**src/rtl/fetch_pkg.sv**
```systemverilog
// Shared types and constants for the instruction-fetch front end.
package fetch_pkg;

  typedef enum logic [1:0] {
    SLOT_FREE    = 2'd0,
    SLOT_PENDING = 2'd1,
    SLOT_FILLED  = 2'd2
  } slot_state_e;

  localparam logic [31:0] BASEADDR_DEFAULT = 32'h0100_0000;
  localparam int unsigned PC_INC           = 4;
  localparam logic [31:0] NOP_INSN         = 32'h0000_0013;

endpackage

```
**src/rtl/fetch_slot_queue.sv**
```systemverilog
// In-order slot ring: tail allocates at request accept, pend fills on response,
// head pops to decode. Flush frees every slot and rewinds all pointers.
//   state        | meaning
//   SLOT_FREE    | slot unused, may be allocated by tail
//   SLOT_PENDING | request accepted, waiting for memory response
//   SLOT_FILLED  | instruction returned, waiting for decode
module fetch_slot_queue
  import fetch_pkg::*;
#(
  parameter int AWIDTH = 32,
  parameter int DWIDTH = 32,
  parameter int DEPTH  = 2,
  localparam int PW    = $clog2(DEPTH),
  localparam int CW    = $clog2(DEPTH + 1)
) (
  input  logic              clk,
  input  logic              reset,
  input  logic              flush,
  input  logic              alloc,
  input  logic [AWIDTH-1:0] alloc_pc,
  input  logic              fill,
  input  logic [DWIDTH-1:0] fill_data,
  input  logic              pop,
  output logic              tail_free,
  output logic              pend_valid,
  output logic [CW-1:0]     pend_count,
  output logic              head_filled,
  output logic [DWIDTH-1:0] head_insn,
  output logic [AWIDTH-1:0] head_pc
);

  slot_state_e       state  [DEPTH];
  logic [AWIDTH-1:0] pc_q   [DEPTH];
  logic [DWIDTH-1:0] insn_q [DEPTH];
  logic [PW-1:0]     head, pend, tail;

  // alloc/fill/pop target slots in distinct states, so they never collide
  always_ff @(posedge clk or negedge reset) begin
    if (!reset) begin
      head <= '0;
      pend <= '0;
      tail <= '0;
      for (int i = 0; i < DEPTH; i++) begin
        state[i]  <= SLOT_FREE;
        pc_q[i]   <= '0;
        insn_q[i] <= '0;
      end
    end else if (flush) begin
      head <= '0;
      pend <= '0;
      tail <= '0;
      for (int i = 0; i < DEPTH; i++) state[i] <= SLOT_FREE;
    end else begin
      if (pop) begin
        state[head] <= SLOT_FREE;
        head        <= head + PW'(1);
      end
      if (fill) begin
        state[pend]  <= SLOT_FILLED;
        insn_q[pend] <= fill_data;
        pend         <= pend + PW'(1);
      end
      if (alloc) begin
        state[tail] <= SLOT_PENDING;
        pc_q[tail]  <= alloc_pc;
        tail        <= tail + PW'(1);
      end
    end
  end

  always_comb begin
    pend_count = '0;
    for (int i = 0; i < DEPTH; i++)
      if (state[i] == SLOT_PENDING) pend_count = pend_count + CW'(1);
  end

  assign tail_free   = (state[tail] == SLOT_FREE);
  assign pend_valid  = (state[pend] == SLOT_PENDING);
  assign head_filled = (state[head] == SLOT_FILLED);
  assign head_insn   = insn_q[head];
  assign head_pc     = pc_q[head];

endmodule

```
**src/rtl/fetch_queue.sv**
```systemverilog
// Fetch front end: issues in-order imem requests, buffers returned words and
// hands them to decode; a redirect flushes the queue and drops stale responses.
module fetch_queue
  import fetch_pkg::*;
#(
  parameter int                AWIDTH   = 32,
  parameter int                DWIDTH   = 32,
  parameter int                DEPTH    = 2,
  parameter logic [AWIDTH-1:0] BASEADDR = AWIDTH'(BASEADDR_DEFAULT)
) (
  input  logic              clk,
  input  logic              reset,
  output logic              imem_req_valid_o,
  input  logic              imem_req_ready_i,
  output logic [AWIDTH-1:0] imem_req_addr_o,
  input  logic              imem_rsp_valid_i,
  input  logic [DWIDTH-1:0] imem_rsp_data_i,
  input  logic              redirect_i,
  input  logic [AWIDTH-1:0] redirect_pc_i,
  output logic              insn_valid_o,
  input  logic              insn_ready_i,
  output logic [DWIDTH-1:0] insn_o,
  output logic [AWIDTH-1:0] pc_o
);

  localparam int CW  = $clog2(DEPTH + 1);
  localparam int DCW = $clog2(2 * DEPTH + 1);

  logic [AWIDTH-1:0] fetch_pc;
  logic [DCW-1:0]    drop_cnt, drop_nxt;
  logic              tail_free, pend_valid, head_filled;
  logic [CW-1:0]     pend_count;
  logic [DWIDTH-1:0] head_insn;
  logic [AWIDTH-1:0] head_pc;
  logic              req_fire, fill, pop;

  assign imem_req_valid_o = reset && tail_free && !redirect_i;
  assign imem_req_addr_o  = fetch_pc;
  assign req_fire         = imem_req_valid_o && imem_req_ready_i;
  assign pop              = head_filled && insn_ready_i;

  // a response always retires either one owed drop or the oldest pending slot
  always_comb begin
    drop_nxt = drop_cnt;
    fill     = 1'b0;
    if (redirect_i) begin
      drop_nxt = drop_cnt + DCW'(pend_count);
      if (imem_rsp_valid_i && drop_nxt != '0) drop_nxt = drop_nxt - DCW'(1);
    end else if (imem_rsp_valid_i) begin
      if (drop_cnt != '0) drop_nxt = drop_cnt - DCW'(1);
      else                fill     = pend_valid;
    end
  end

  always_ff @(posedge clk or negedge reset) begin
    if (!reset) begin
      fetch_pc <= BASEADDR;
      drop_cnt <= '0;
    end else begin
      drop_cnt <= drop_nxt;
      if (redirect_i)    fetch_pc <= {redirect_pc_i[AWIDTH-1:2], 2'b00};
      else if (req_fire) fetch_pc <= fetch_pc + AWIDTH'(PC_INC);
    end
  end

  fetch_slot_queue #(
    .AWIDTH(AWIDTH),
    .DWIDTH(DWIDTH),
    .DEPTH (DEPTH)
  ) u_slots (
    .clk        (clk),
    .reset      (reset),
    .flush      (redirect_i),
    .alloc      (req_fire),
    .alloc_pc   (fetch_pc),
    .fill       (fill),
    .fill_data  (imem_rsp_data_i),
    .pop        (pop),
    .tail_free  (tail_free),
    .pend_valid (pend_valid),
    .pend_count (pend_count),
    .head_filled(head_filled),
    .head_insn  (head_insn),
    .head_pc    (head_pc)
  );

  assign insn_valid_o = head_filled;
  assign insn_o       = head_filled ? head_insn : '0;
  assign pc_o         = head_filled ? head_pc : '0;

  rsp_has_owner: assert property (@(posedge clk) disable iff (!reset)
    !(imem_rsp_valid_i && drop_cnt == '0 && pend_count == '0))
    else $error("fetch_queue: imem response with nothing outstanding");

endmodule

```
**config.mk**
```make
export PLATFORM = asap7
export DESIGN_NAME = fetch_queue
export DESIGN_NICKNAME = d
export VERILOG_FILES = /design/src/rtl/fetch_pkg.sv /design/src/rtl/fetch_slot_queue.sv /design/src/rtl/fetch_queue.sv
export SDC_FILE = /design/constraint.sdc
export NUM_CORES = 1
export LEC_CHECK = 0
export BUFFER_PORTS_ARGS = -buffer_cell BUFx3_ASAP7_75t_R
export CAP_MARGIN = 25
export CORE_UTILIZATION = 52
export CORNER = TC
export CTS_CLUSTER_SIZE = 28
export DETAILED_ROUTE_END_ITERATION = 16
export HOLD_SLACK_MARGIN = 10.0
export PLACE_DENSITY = 0.78
export SYNTH_ARGS = -nofsm -noshare
export SYNTH_HDL_FRONTEND = slang
export SYNTH_SLANG_ARGS = --single-unit
```
**constraint.sdc**
```tcl
# times in ps, capacitances in fF
create_clock -name clk -period 670 [get_ports clk]
set_input_delay 67 -clock clk [delete_from_list [all_inputs] [get_ports clk]]
set_output_delay 67 -clock clk [all_outputs]
set_load 5 [all_outputs]
```
After elaboration in Yosys (flattened, before gate mapping). Index checks and enable logic that the tools add are counted.

Flip-flop bits (word level): 170. Latch bits: 0. Bits in writable memories: 0. Bits in read-only memories: 0. Bits of input ports: 70. Word-level logic and storage cells: 113. Memories kept: 0.

$add $sub $neg: 8. Multipliers: 0. Divide/modulo/power cells: 0. Order comparisons: 6. Equality and inequality tests: 4. Shifts and indexed selects: 0. Mux-type cells: 52. Bitwise gates (word level): 12. Reductions and logical operators: 20.

Operators by type and width (count): 2-to-1 mux 32 bit (12); bitwise mux 64 bit (2); demux 32 bit (select 1 bit) (2); adder 32 x 3 -> 32 bit, second input constant (1); 2-to-1 mux 2 bit (13); 2-to-1 mux 4 bit (6); 2-to-1 mux 3 bit (4); 2-to-1 mux 1 bit (10); nonzero test 2 bit (5); logical AND 1 bit (8); demux 2 bit (select 1 bit) (3); == test 2 x 1 -> 1 bit, second input constant (3); greater-or-equal comparator 2 bit, second input constant (3); < comparator 2 x 1 -> 1 bit, second input constant (3); NOT 1 -> 2 bit (3); AND reduction 2 bit (3); nonzero test 3 bit (2); subtractor 3 x 1 -> 3 bit, second input constant (2); AND 2 bit (2); AND 4 bit (1); NOT 2 bit (2); NOT 4 bit (1); bitwise OR 2 bit (2); adder 1 bit, second input constant (3); other kinds (6) (6).

Longest topological paths before layout. Gate-level depths: netlist (run 1).

Depth in word-level cells: 15. Mapped depth: 9.

Hierarchy. Synthesis (run 1) repeated with hierarchy kept, for this count alone.

Cells, all modules: 1093. Area, all modules: 144.007 µm².

By module, submodules not included: fetch_slot_queue (times used 1, cells an instance 756, area an instance 104.480 µm², sequential area each 51.176 µm²); fetch_queue (times used 1, cells an instance 337, area an instance 39.526 µm², sequential area each 12.510 µm²).

Worst setup path after synthesis (run 1). OpenSTA, ideal clock, no wires.

Path kind: register to register. Start point: register u_slots.state[0] (netlist name). End point: register drop_cnt[0]. Setup time: 20.5 ps. Arrival: 299.6 ps. Path slack: 349.9 ps. Cell stages (with the launch flop): 10. Path buffers: 0. Path through: DFFASRHQNx1 -> INVx1 -> AND2x2 -> INVx1 -> FAx1 -> INVx1 -> NAND2x1 -> AO221x1 -> OA211x2 -> NOR2x1.

Word-level cells in the longest chain between the ends: 7.

Ends and longest elaborated chain: start: declaration (RTL line fetch_slot_queue.sv:32) `slot_state_e state [DEPTH];`; start signal: indexed assignment (RTL line fetch_slot_queue.sv:44) `state[i] <= SLOT_FREE;`; start signal: indexed assignment (RTL line fetch_slot_queue.sv:55) `state[head] <= SLOT_FREE;`; start signal: indexed assignment (RTL line fetch_slot_queue.sv:59) `state[pend] <= SLOT_FILLED;`; == test 2 x 1 -> 1 bit * (RTL line fetch_slot_queue.sv:74) `if (state[i] == SLOT_PENDING) pend_count = pend_count + CW'(1);`; 2-to-1 mux 2 bit * (RTL line fetch_slot_queue.sv:74); adder 3 x 2 -> 3 bit * (RTL line fetch_queue.sv:47) `drop_nxt = drop_cnt + DCW'(pend_count);`; branches (longest 2 deep; another with subtractor 3 x 1 -> 3 bit); 2-to-1 mux 3 bit * (RTL line fetch_queue.sv:48) `if (imem_rsp_valid_i && drop_nxt != '0) drop_nxt = drop_nxt - DCW'(1);`; 2-to-1 mux 3 bit * (RTL line fetch_queue.sv:46) `if (redirect_i) begin`; end signal: assignment (RTL line fetch_queue.sv:60) `drop_cnt <= drop_nxt;`; end: declaration (RTL line fetch_queue.sv:30) `logic [DCW-1:0] drop_cnt, drop_nxt;`.

Mark *: on every way between the ends. A chain may end at the register's enable or synchronous reset.

Worst setup path after layout (run 1).
Start point: register u_slots.head. End point: output port insn_o[3].

Word-level cells in the longest chain between the ends: 6.

Ends and longest elaborated chain: start: declaration (RTL line fetch_slot_queue.sv:35) `logic [PW-1:0] head, pend, tail;`; start signal: assignment (RTL line fetch_slot_queue.sv:56) `head <= head + PW'(1);`; NOT 1 -> 2 bit (not written as such) * (RTL line fetch_slot_queue.sv:79, fetch_slot_queue.sv:80); 2-to-1 mux 2 bit (not written as such) (3 in a row) (RTL line fetch_slot_queue.sv:79) `assign head_filled = (state[head] == SLOT_FILLED);`; == test 2 bit (RTL line fetch_slot_queue.sv:79); 2-to-1 mux 32 bit * (RTL line fetch_queue.sv:88) `assign insn_o = head_filled ? head_insn : '0;`; end: declaration (RTL line fetch_queue.sv:22) `output logic [DWIDTH-1:0] insn_o,`.

Every way passes the cells marked *; elsewhere a longest branch is shown, timed or not. The select of a mux whose other input is x is not followed.

==> results of run 1 <==
==> through the flow <==
| stage | power (µW) | setup WS (ps) | std cells |
|---|---|---|---|
| 2_1_floorplan | 629 | 350 | 1088 |
| 3_3_place_gp | 672 | 176 | 1304 |
| 3_5_place_dp | 677 | 174 | 1304 |
| 4_1_cts | 937 | 172 | 1387 |
| 5_1_grt | 965 | 157 | 1387 |
| 6_report | 935 | 172 | 1387 |
==> metal layers <==
layer,vias up,track usage [%]
M5,2,2.59
M7,-,0
M4,109,3.37
M2,5269,25.0
M3,735,21.3
M1,3610,-
M6,0,0
==> kinds of logic after synthesis <==
| logic type | after synthesis |
|---|---|
| flip-flops | 164 |
| adder cells (fa/ha/maj) | 1 |
| AND/OR/NAND/NOR | 303 |
| AO/OA/AOI/OAI | 271 |
| buffers and inverters | 179 |
| XOR/XNOR | 2 |
| other | 2 |
==> area by class of cell <==
class                   instances  area, µm²
inverters                     111       4.86
clock buffers                  20       3.92
repair buffers                221       18.7
clock inverters                12       1.97
well taps                     114       3.32
flip-flops and latches        164       62.2
tie cells                     168       7.35
multi-input cells             577       56.4
fillers                      1299       82.3
==> synth_stat cells, types with 3 or more instances <==
cell	count	area share [%]
OA21x2	70	5.6
BUFx2	66	3.7
OR3x1	20	1.4
OA211x2	71	6.4
AO221x1	16	1.8
AO22x1	3	0.31
AO21x1	94	6.4
AO32x1	10	0.91
DFFASRHQNx1	164	48
OR4x1	14	1.1
NOR2x1	49	3.3
INVx1	111	3.8
NAND2x1	134	9.1
OR5x1	4	0.36
AND3x1	9	0.61
AND2x2	45	3.1
AND5x1	5	0.45
OR2x2	11	0.75
AND4x1	9	0.71
==> worst register-to-register path, delay by kind of cell, from the launching register on <==
family | cells | stage delay (ps)
DFF | 1 | 75
buffers and inverters | 2 | 177
and+or+nand+nor | 3 | 80
AOI/OAI and AO/OA | 1 | 52
==> flip-flops by register name, indices dropped and copies added, names as in the netlist <==
name	count
u_slots.insn_q	64
u_slots.pc_q	60
imem_req_addr_o	30
u_slots.state	4
drop_cnt	3
u_slots.head	1
u_slots.pend	1
u_slots.tail	1
==> report_power, final <==
group	internal [µW]	switching, µW
clock	132	125
combinational	139	122
sequential	356	60.9
==> worst paths after layout <==
| kind | depth (start not counted) | slack (ps) | end | from |
|---|---|---|---|---|
| worst min-delay path | 3 | 14 | imem_req_addr_o[4]$_DFFE_PN0P_ | redirect_pc_i[4] |
| worst min register to register | 2 | 69 | u_slots.insn_q[14]$_DFFE_PN0P_ | u_slots.insn_q[14]$_DFFE_PN0P_ |
| min in group asynchronous | 2 | 16 | u_slots.pc_q[36]$_DFFE_PN0P_ | reset |
| max in group asynchronous | 3 | 452 | u_slots.insn_q[2]$_DFFE_PN0P_ | reset |
| worst max register to register | 6 | 266 | u_slots.insn_q[4]$_DFFE_PN0P_ | drop_cnt[0]$_DFFE_PN0P_ |
| worst max-delay path | 4 | 172 | insn_o[3] | u_slots.head$_DFFE_PN0P_ |
==> cells in the final DEF (no fill, tap or decap), types with 3 or more instances in the layout <==
cell type,instances
AND2x2,45
AND3x1,9
AND4x1,9
AND5x1,5
AO21x1,94
AO221x1,16
AO22x1,3
AO32x1,9
BUFx10,17
BUFx2,51
BUFx3,167
DFFASRHQNx1,164
INVx1,111
NAND2x1,134
NOR2x1,49
OA211x2,71
OA21x2,70
OR2x2,11
OR3x1,20
OR4x1,14
OR5x1,4
TIEHIx1,164
TIELOx1,4
==> metrics.md, run 1 <==
| Metric | Value |
|---|---|
| FFs w/ async S/R, synth | `100%` |
| WS Path Type | `flip-flop to output port` |
| Worst VDD drop | `about 0.0023 V` |
| H-tree depth | `4` |
| Predominant post-synthesis flop cell | `DFFASRHQNx1` |
| Share of layout cells above drive strength 1 | `between 30 and 40%` |
| Synth Instances | `922` |
| Clock skew | `7.45 ps` |
| PwrDens | `5890 mW/mm²` |
| Avg Inst Size Synth | `0.139 µm²` |
| Final core occ | `65.8%` |
| # setup viols final | `0` |
| Status | `finished with violations` |
| Register area share after synthesis | `48.4%` |
| Diode count | `0` |
| Simple logic cell fraction of the synthesized area | `21.2%` |
| Synth Cell Area | `around 130 µm²` |
| Worst skew pair latency | `between 80 and 90 ps` |
| Drt pass-1 iters | `4` |
| Final hold vios | `0` |
| Number of port buffers | `161` |
| Final TNS setup | `0 ps` |
| Largest net degree at the start of global routing | `110` |
| Crit-path cells | `NOR2x1, AO32x2, OA211x2, BUFx3` |
| Max-slew headroom | `-0.946%` |
| Total congestion overflow | `0` |
| Post-route ant nets | `0` |
| # hold bufs at CTS | `51` |
| Sink Count | `164` |
| Starting DRT DRC Count | `240` |
| Clock tree buffer depth | `2` |
| Final instance area | `159 µm²` |
| P&R area growth vs syn | `23.4%` |
| Via count | `9725` |
| Unrepaired setup endpoints after global routing | `false` |
| Largest family of logic cells by synthesized area | `compound AO/OA/AOI/OAI gates` |
| Dpl hpwl | `1.88 mm` |
| Worst hold slack | `13.8 ps` |
| Vias per cell | `about 7` |
| M3 WL post-DR | `1.38 mm` |
| Critical path fanouts, max | `63` |
| Fmax | `2010 MHz` |
| Slew Limit Fails | `34` |
| Post-synthesis xor/xnor area fraction | `0.250%` |
| Lkg Pwr | `0.121 µW` |
| Yosys warns | `1` |
| Complex-gate fraction of the synthesized area | `22.2%` |
| Wire per inst | `2.00 µm` |
| Crit path required time | `603 ps` |
| Post-synth cell types | `31` |
| M2 wire length | `988 µm` |
| Chip Height | `approximately 18 µm` |
| Slowest CP cell | `AO32x2` |
| Placed inst area | `149 µm²` |
| Die area | `314 µm²` |
| Ports | `168` |
| Standard-cell rows | `57` |
| Tightest Pin Transition | `323 ps` |
| CP startpoint kind | `flip-flop` |
| Vias in the first global route | `8889` |
| Clock Tree Root | `BUFx4` |
| Core Box Area | `~240 µm²` |
| WL final | `2.78 mm` |
| Buf/Inv on CP | `1` |
| Clk slew on worst S/H paths | `around 20 ps` |
| All-Layer GR Usage | `10.6%` |
| CTS tree | `done` |
| Nets | `1331` |
| Die width | `17.7 µm` |
| Final GP Congestion | `0.558` |
| MaxCap Viol Count | `0` |
| Final min period | `between 400 and 500 ps` |
| Arrival @ worst endpoint | `roughly 430 ps` |
| Residual DRC count | `0` |
| First-pass GRT wire length | `4.43 mm` |
| Hold Path Class | `input pin to flip-flop` |
| M4 Wirelength | `about 330 µm` |
| Failing checks | `max-slew violations` |
| CP endpoint kind | `output port` |
| Critical Path Max Stage Delay | `107 ps` |
| CP delay by family, top | `compound AO/OA/AOI/OAI gates` |
| Seq cells post-synth | `164` |
| Post-CTS setup buffers | `0` |
| PostCTS Resize Cnt | `0` |
| Starting Density | `53.3%` |
| Adder-cell share of the synthesized area | `less than 1%` |
| CTS Buf Count | `17` |
| Fin crit share | `roughly 74%` |
(Power assumes the default switching activity.)
==> run 2, diff against run 1 <==
- clock period: 670 -> 460 ps (I/O delays scaled with it)
==> run 2 against run 1 <==
  * The flow still finishes with violations (max-slew violations)
  * First-iteration DRC count is 13% higher
  * Clock skew decreased by 0.83 ps
  * Clock power grew 42%
  * Critical path type unchanged
  * Largest cell class unchanged
==> metrics.md, run 2 (synthesized netlist as in run 1, its figures left out) <==
| Metric | Value |
|---|---|
| GRT busiest layer | `M2` |
| Reg2reg path depth | `9 (+3)` |
| Worst setup startpoint | `u_slots.state[1]$_DFF_PN0_` |
| # setup viols final | `0 (unchanged)` |
| Critical path fanouts, max | `31 (-51%)` |
| Dpl hpwl | `1.86 mm (-0.77%)` |
| Unrepaired setup endpoints after global routing | `false` |
| Area of the multi-input gates | `56.4 µm² (unchanged)` |
| PwrDens | `8340 mW/mm² (+41%)` |
| Final GP Congestion | `0.544 (-2.4%)` |
| Worst VDD drop | `0.00344 V (+53%)` |
| Via count | `10100 (+4.2%)` |
| Failing checks | `max-slew violations` |
| M2 Usage GRT | `26.2% (+1.2 points)` |
| WS Path Type | `flip-flop to output port` |
| Internal Pwr Total | `922 µW (+47%)` |
| Final hold vios | `0 (unchanged)` |
| CTS Buf Count | `17 (unchanged)` |
| Fmax | `between 2000 and 2500 MHz` |
| Hold Path Class | `input pin to flip-flop` |
| Combinational cell fraction of total power | `28.8% (+0.9 points)` |
| Storage element area | `62.2 µm² (unchanged)` |
| GR Util M3 | `21.7% (+0.44 points)` |
| Standard-cell rows | `57 (unchanged)` |
| Crit path required time | `414 ps (-189 ps)` |
| WL final | `2.85 mm (+2.7%)` |
| Vias in the first global route | `9074 (+2.1%)` |
| First-pass GRT wire length | `4.55 mm (+2.7%)` |
| Crit path to | `pc_o[11]` |
| M4 Wirelength | `335 µm (+2.4%)` |
| Lkg Pwr | `0.127 µW (+5.0%)` |
| Diode count | `0 (unchanged)` |
| Final cell count without fillers | `1463 (+5.5%)` |
| Commonest non-fill, non-tap cell in the layout | `BUFx3` |
| M3 WL post-DR | `1.39 mm (+0.72%)` |
| FF-to-FF Start | `u_slots.state[0]$_DFF_PN0_` |
| Clock tree buffer depth | `2 (unchanged)` |
| Post-CTS setup buffers | `0 (unchanged)` |
| Clk slew on worst S/H paths | `20 ps (about the same)` |
| Worst r2r dst | `drop_cnt[0]$_DFFE_PN0P_` |
| Placed insts | `1308 (+0.31%)` |
| Clock skew | `6.62 ps (-0.831 ps)` |
| Largest Register | `u_slots.insn_q` |
| Slew Limit Fails | `17 (-50%)` |
| Tightest Pin Transition | `328 ps (+5.26 ps)` |
| Chip Height | `17.7 µm (unchanged)` |
| Clock share of power | `26.8% (-0.7 points)` |
| P&R area growth vs syn | `27.5%` |
| Ports | `168 (unchanged)` |
| # fillers | `1288 (-0.85%)` |
| Max-slew headroom | `-2.59% (-1.6 points)` |
| Vias per cell | `6.92 (-1.2%)` |
| Residual DRC count | `0 (unchanged)` |
| Nets | `1407 (+5.7%)` |
| Clock Tree Root | `BUFx4` |
| Most frequent cells in the layout | `BUFx3, DFFASRHQNx1, TIEHIx1, NAND2x1, BUFx2` |
| Final TNS setup | `0 ps (unchanged)` |
| R2r setup slk | `99 ps (-167 ps)` |
| Largest register FFs | `64 (unchanged)` |
| CP endpoint kind | `output port` |
| Worst skew pair latency | `85 ps (about the same)` |
| Wire per inst | `1.95 µm (-2.6%)` |
| Share of layout cells above drive strength 1 | `39.4% (+3.6 points)` |
| Number of port buffers | `161 (unchanged)` |
| CTS tree | `done` |
| Sw power | `445 µW (+45%)` |
| Sink Count | `164 (unchanged)` |
| All-Layer GR Usage | `10.9% (+0.23 points)` |
| CP startpoint kind | `flip-flop` |
| Arrival @ worst endpoint | `377 ps (-54 ps)` |
| Sw frac | `32.6% (-0.35 points)` |
| Die width | `17.7 µm (unchanged)` |
| Fin crit share | `92.0%` |
| Sequential Power Share | `44.4% (-0.2 points)` |
| Drt pass-1 iters | `4 (unchanged)` |
| M4 GRT Util | `2.95% (-0.42 points)` |
| M2 wire length | `1.05 mm (+6.1%)` |
| Largest net degree at the start of global routing | `149 (+35%)` |
| Total congestion overflow | `0 (unchanged)` |
| MaxCap Viol Count | `0 (unchanged)` |
| Die area | `314 µm² (unchanged)` |
| Starting DRT DRC Count | `270 (+13%)` |
| Final min period | `between 400 and 500 ps` |
| Core Box Area | `241 µm² (unchanged)` |
| Starting Density | `53.3% (unchanged)` |
| H-tree depth | `4 (unchanged)` |
| Status | `finished with violations` |
| Post-route ant nets | `0 (unchanged)` |
[run 2: changes by cell type in the layout (fill, tap and decap cells not counted), sizes merged]
cell     delta
BUF        +76
CKINVDC     -2
INV         +2
[run 2: critical path, stage by stage, from the launching register on]
cell and delay [ps]:
DFFASRHQNx1 75, NOR2x1 19, AO32x2 70, BUFx3 52, OA211x2 46, BUFx3 26
[run 2: routing by layer]
layer	share of wire (%)	vias to the layer above
M3	49	723
M5	2.7	0
M7	0	-
M6	0	0
M4	12	101
M2	37	5544
M1	-	3762
[run 2: final cells by class]
type / count / share of cell area [%]
clock buffers: 20 / 2.41
clock inverters: 12 / 0.836
inverters: 111 / 2.96
multi-input cells: 577 / 34.4
flip-flops and latches: 164 / 37.9
well taps: 114 / 2.03
tie cells: 168 / 4.48
repair buffers: 297 / 15.0
[run 2: how the worst min path moves through the flow]
stage	startpoint	to	slack, ps	depth (start not counted)
after floorplan	reset	imem_req_addr_o[24]$_DFFE_PN1P_	19	0
after global placement	reset	u_slots.pc_q[62]$_DFFE_PN0P_	58	1
after detailed placement	reset	u_slots.pc_q[61]$_DFFE_PN0P_	58	1
after CTS	reset	u_slots.pc_q[61]$_DFFE_PN0P_	11	3
after global routing	imem_rsp_data_i[28]	u_slots.insn_q[28]$_DFFE_PN0P_	10	4
final	imem_rsp_data_i[28]	u_slots.insn_q[28]$_DFFE_PN0P_	13	4
[run 2: power groups by stage]
stage / clock [µW] / combinational (µW) / sequential, µW
finish: 366 / 393 / 607
global route: 381 / 413 / 614
CTS: 369 / 390 / 607
detailed placement: 0 / 371 / 615
global placement: 0 / 367 / 613
floorplan: 0 / 311 / 606
[run 2: repair_timing]
action / CTS / global route
resized for setup: 0 / 0
hold buffers: 117 / 6
endpoints found under the hold margin: 113 / 10
[run 2: stage by stage]
| step | cell area [µm²] | setup WS (ps) | hold slack (ps) | power [µW] | util (%) |
|---|---|---|---|---|---|
| 3_3_place_gp | 150 | 115 | 58.2 | 980 | 62.1 |
| 2_1_floorplan | 136 | 140 | 19.3 | 917 | - |
| 3_5_place_dp | 150 | 110 | 58.2 | 986 | 62.1 |
| 5_1_grt | 164 | 26.8 | 10.3 | 1410 | 68.0 |
| 4_1_cts | 163 | 36.6 | 11.4 | 1370 | 67.8 |
| 6_report | 164 | 36.7 | 12.6 | 1370 | 68.0 |
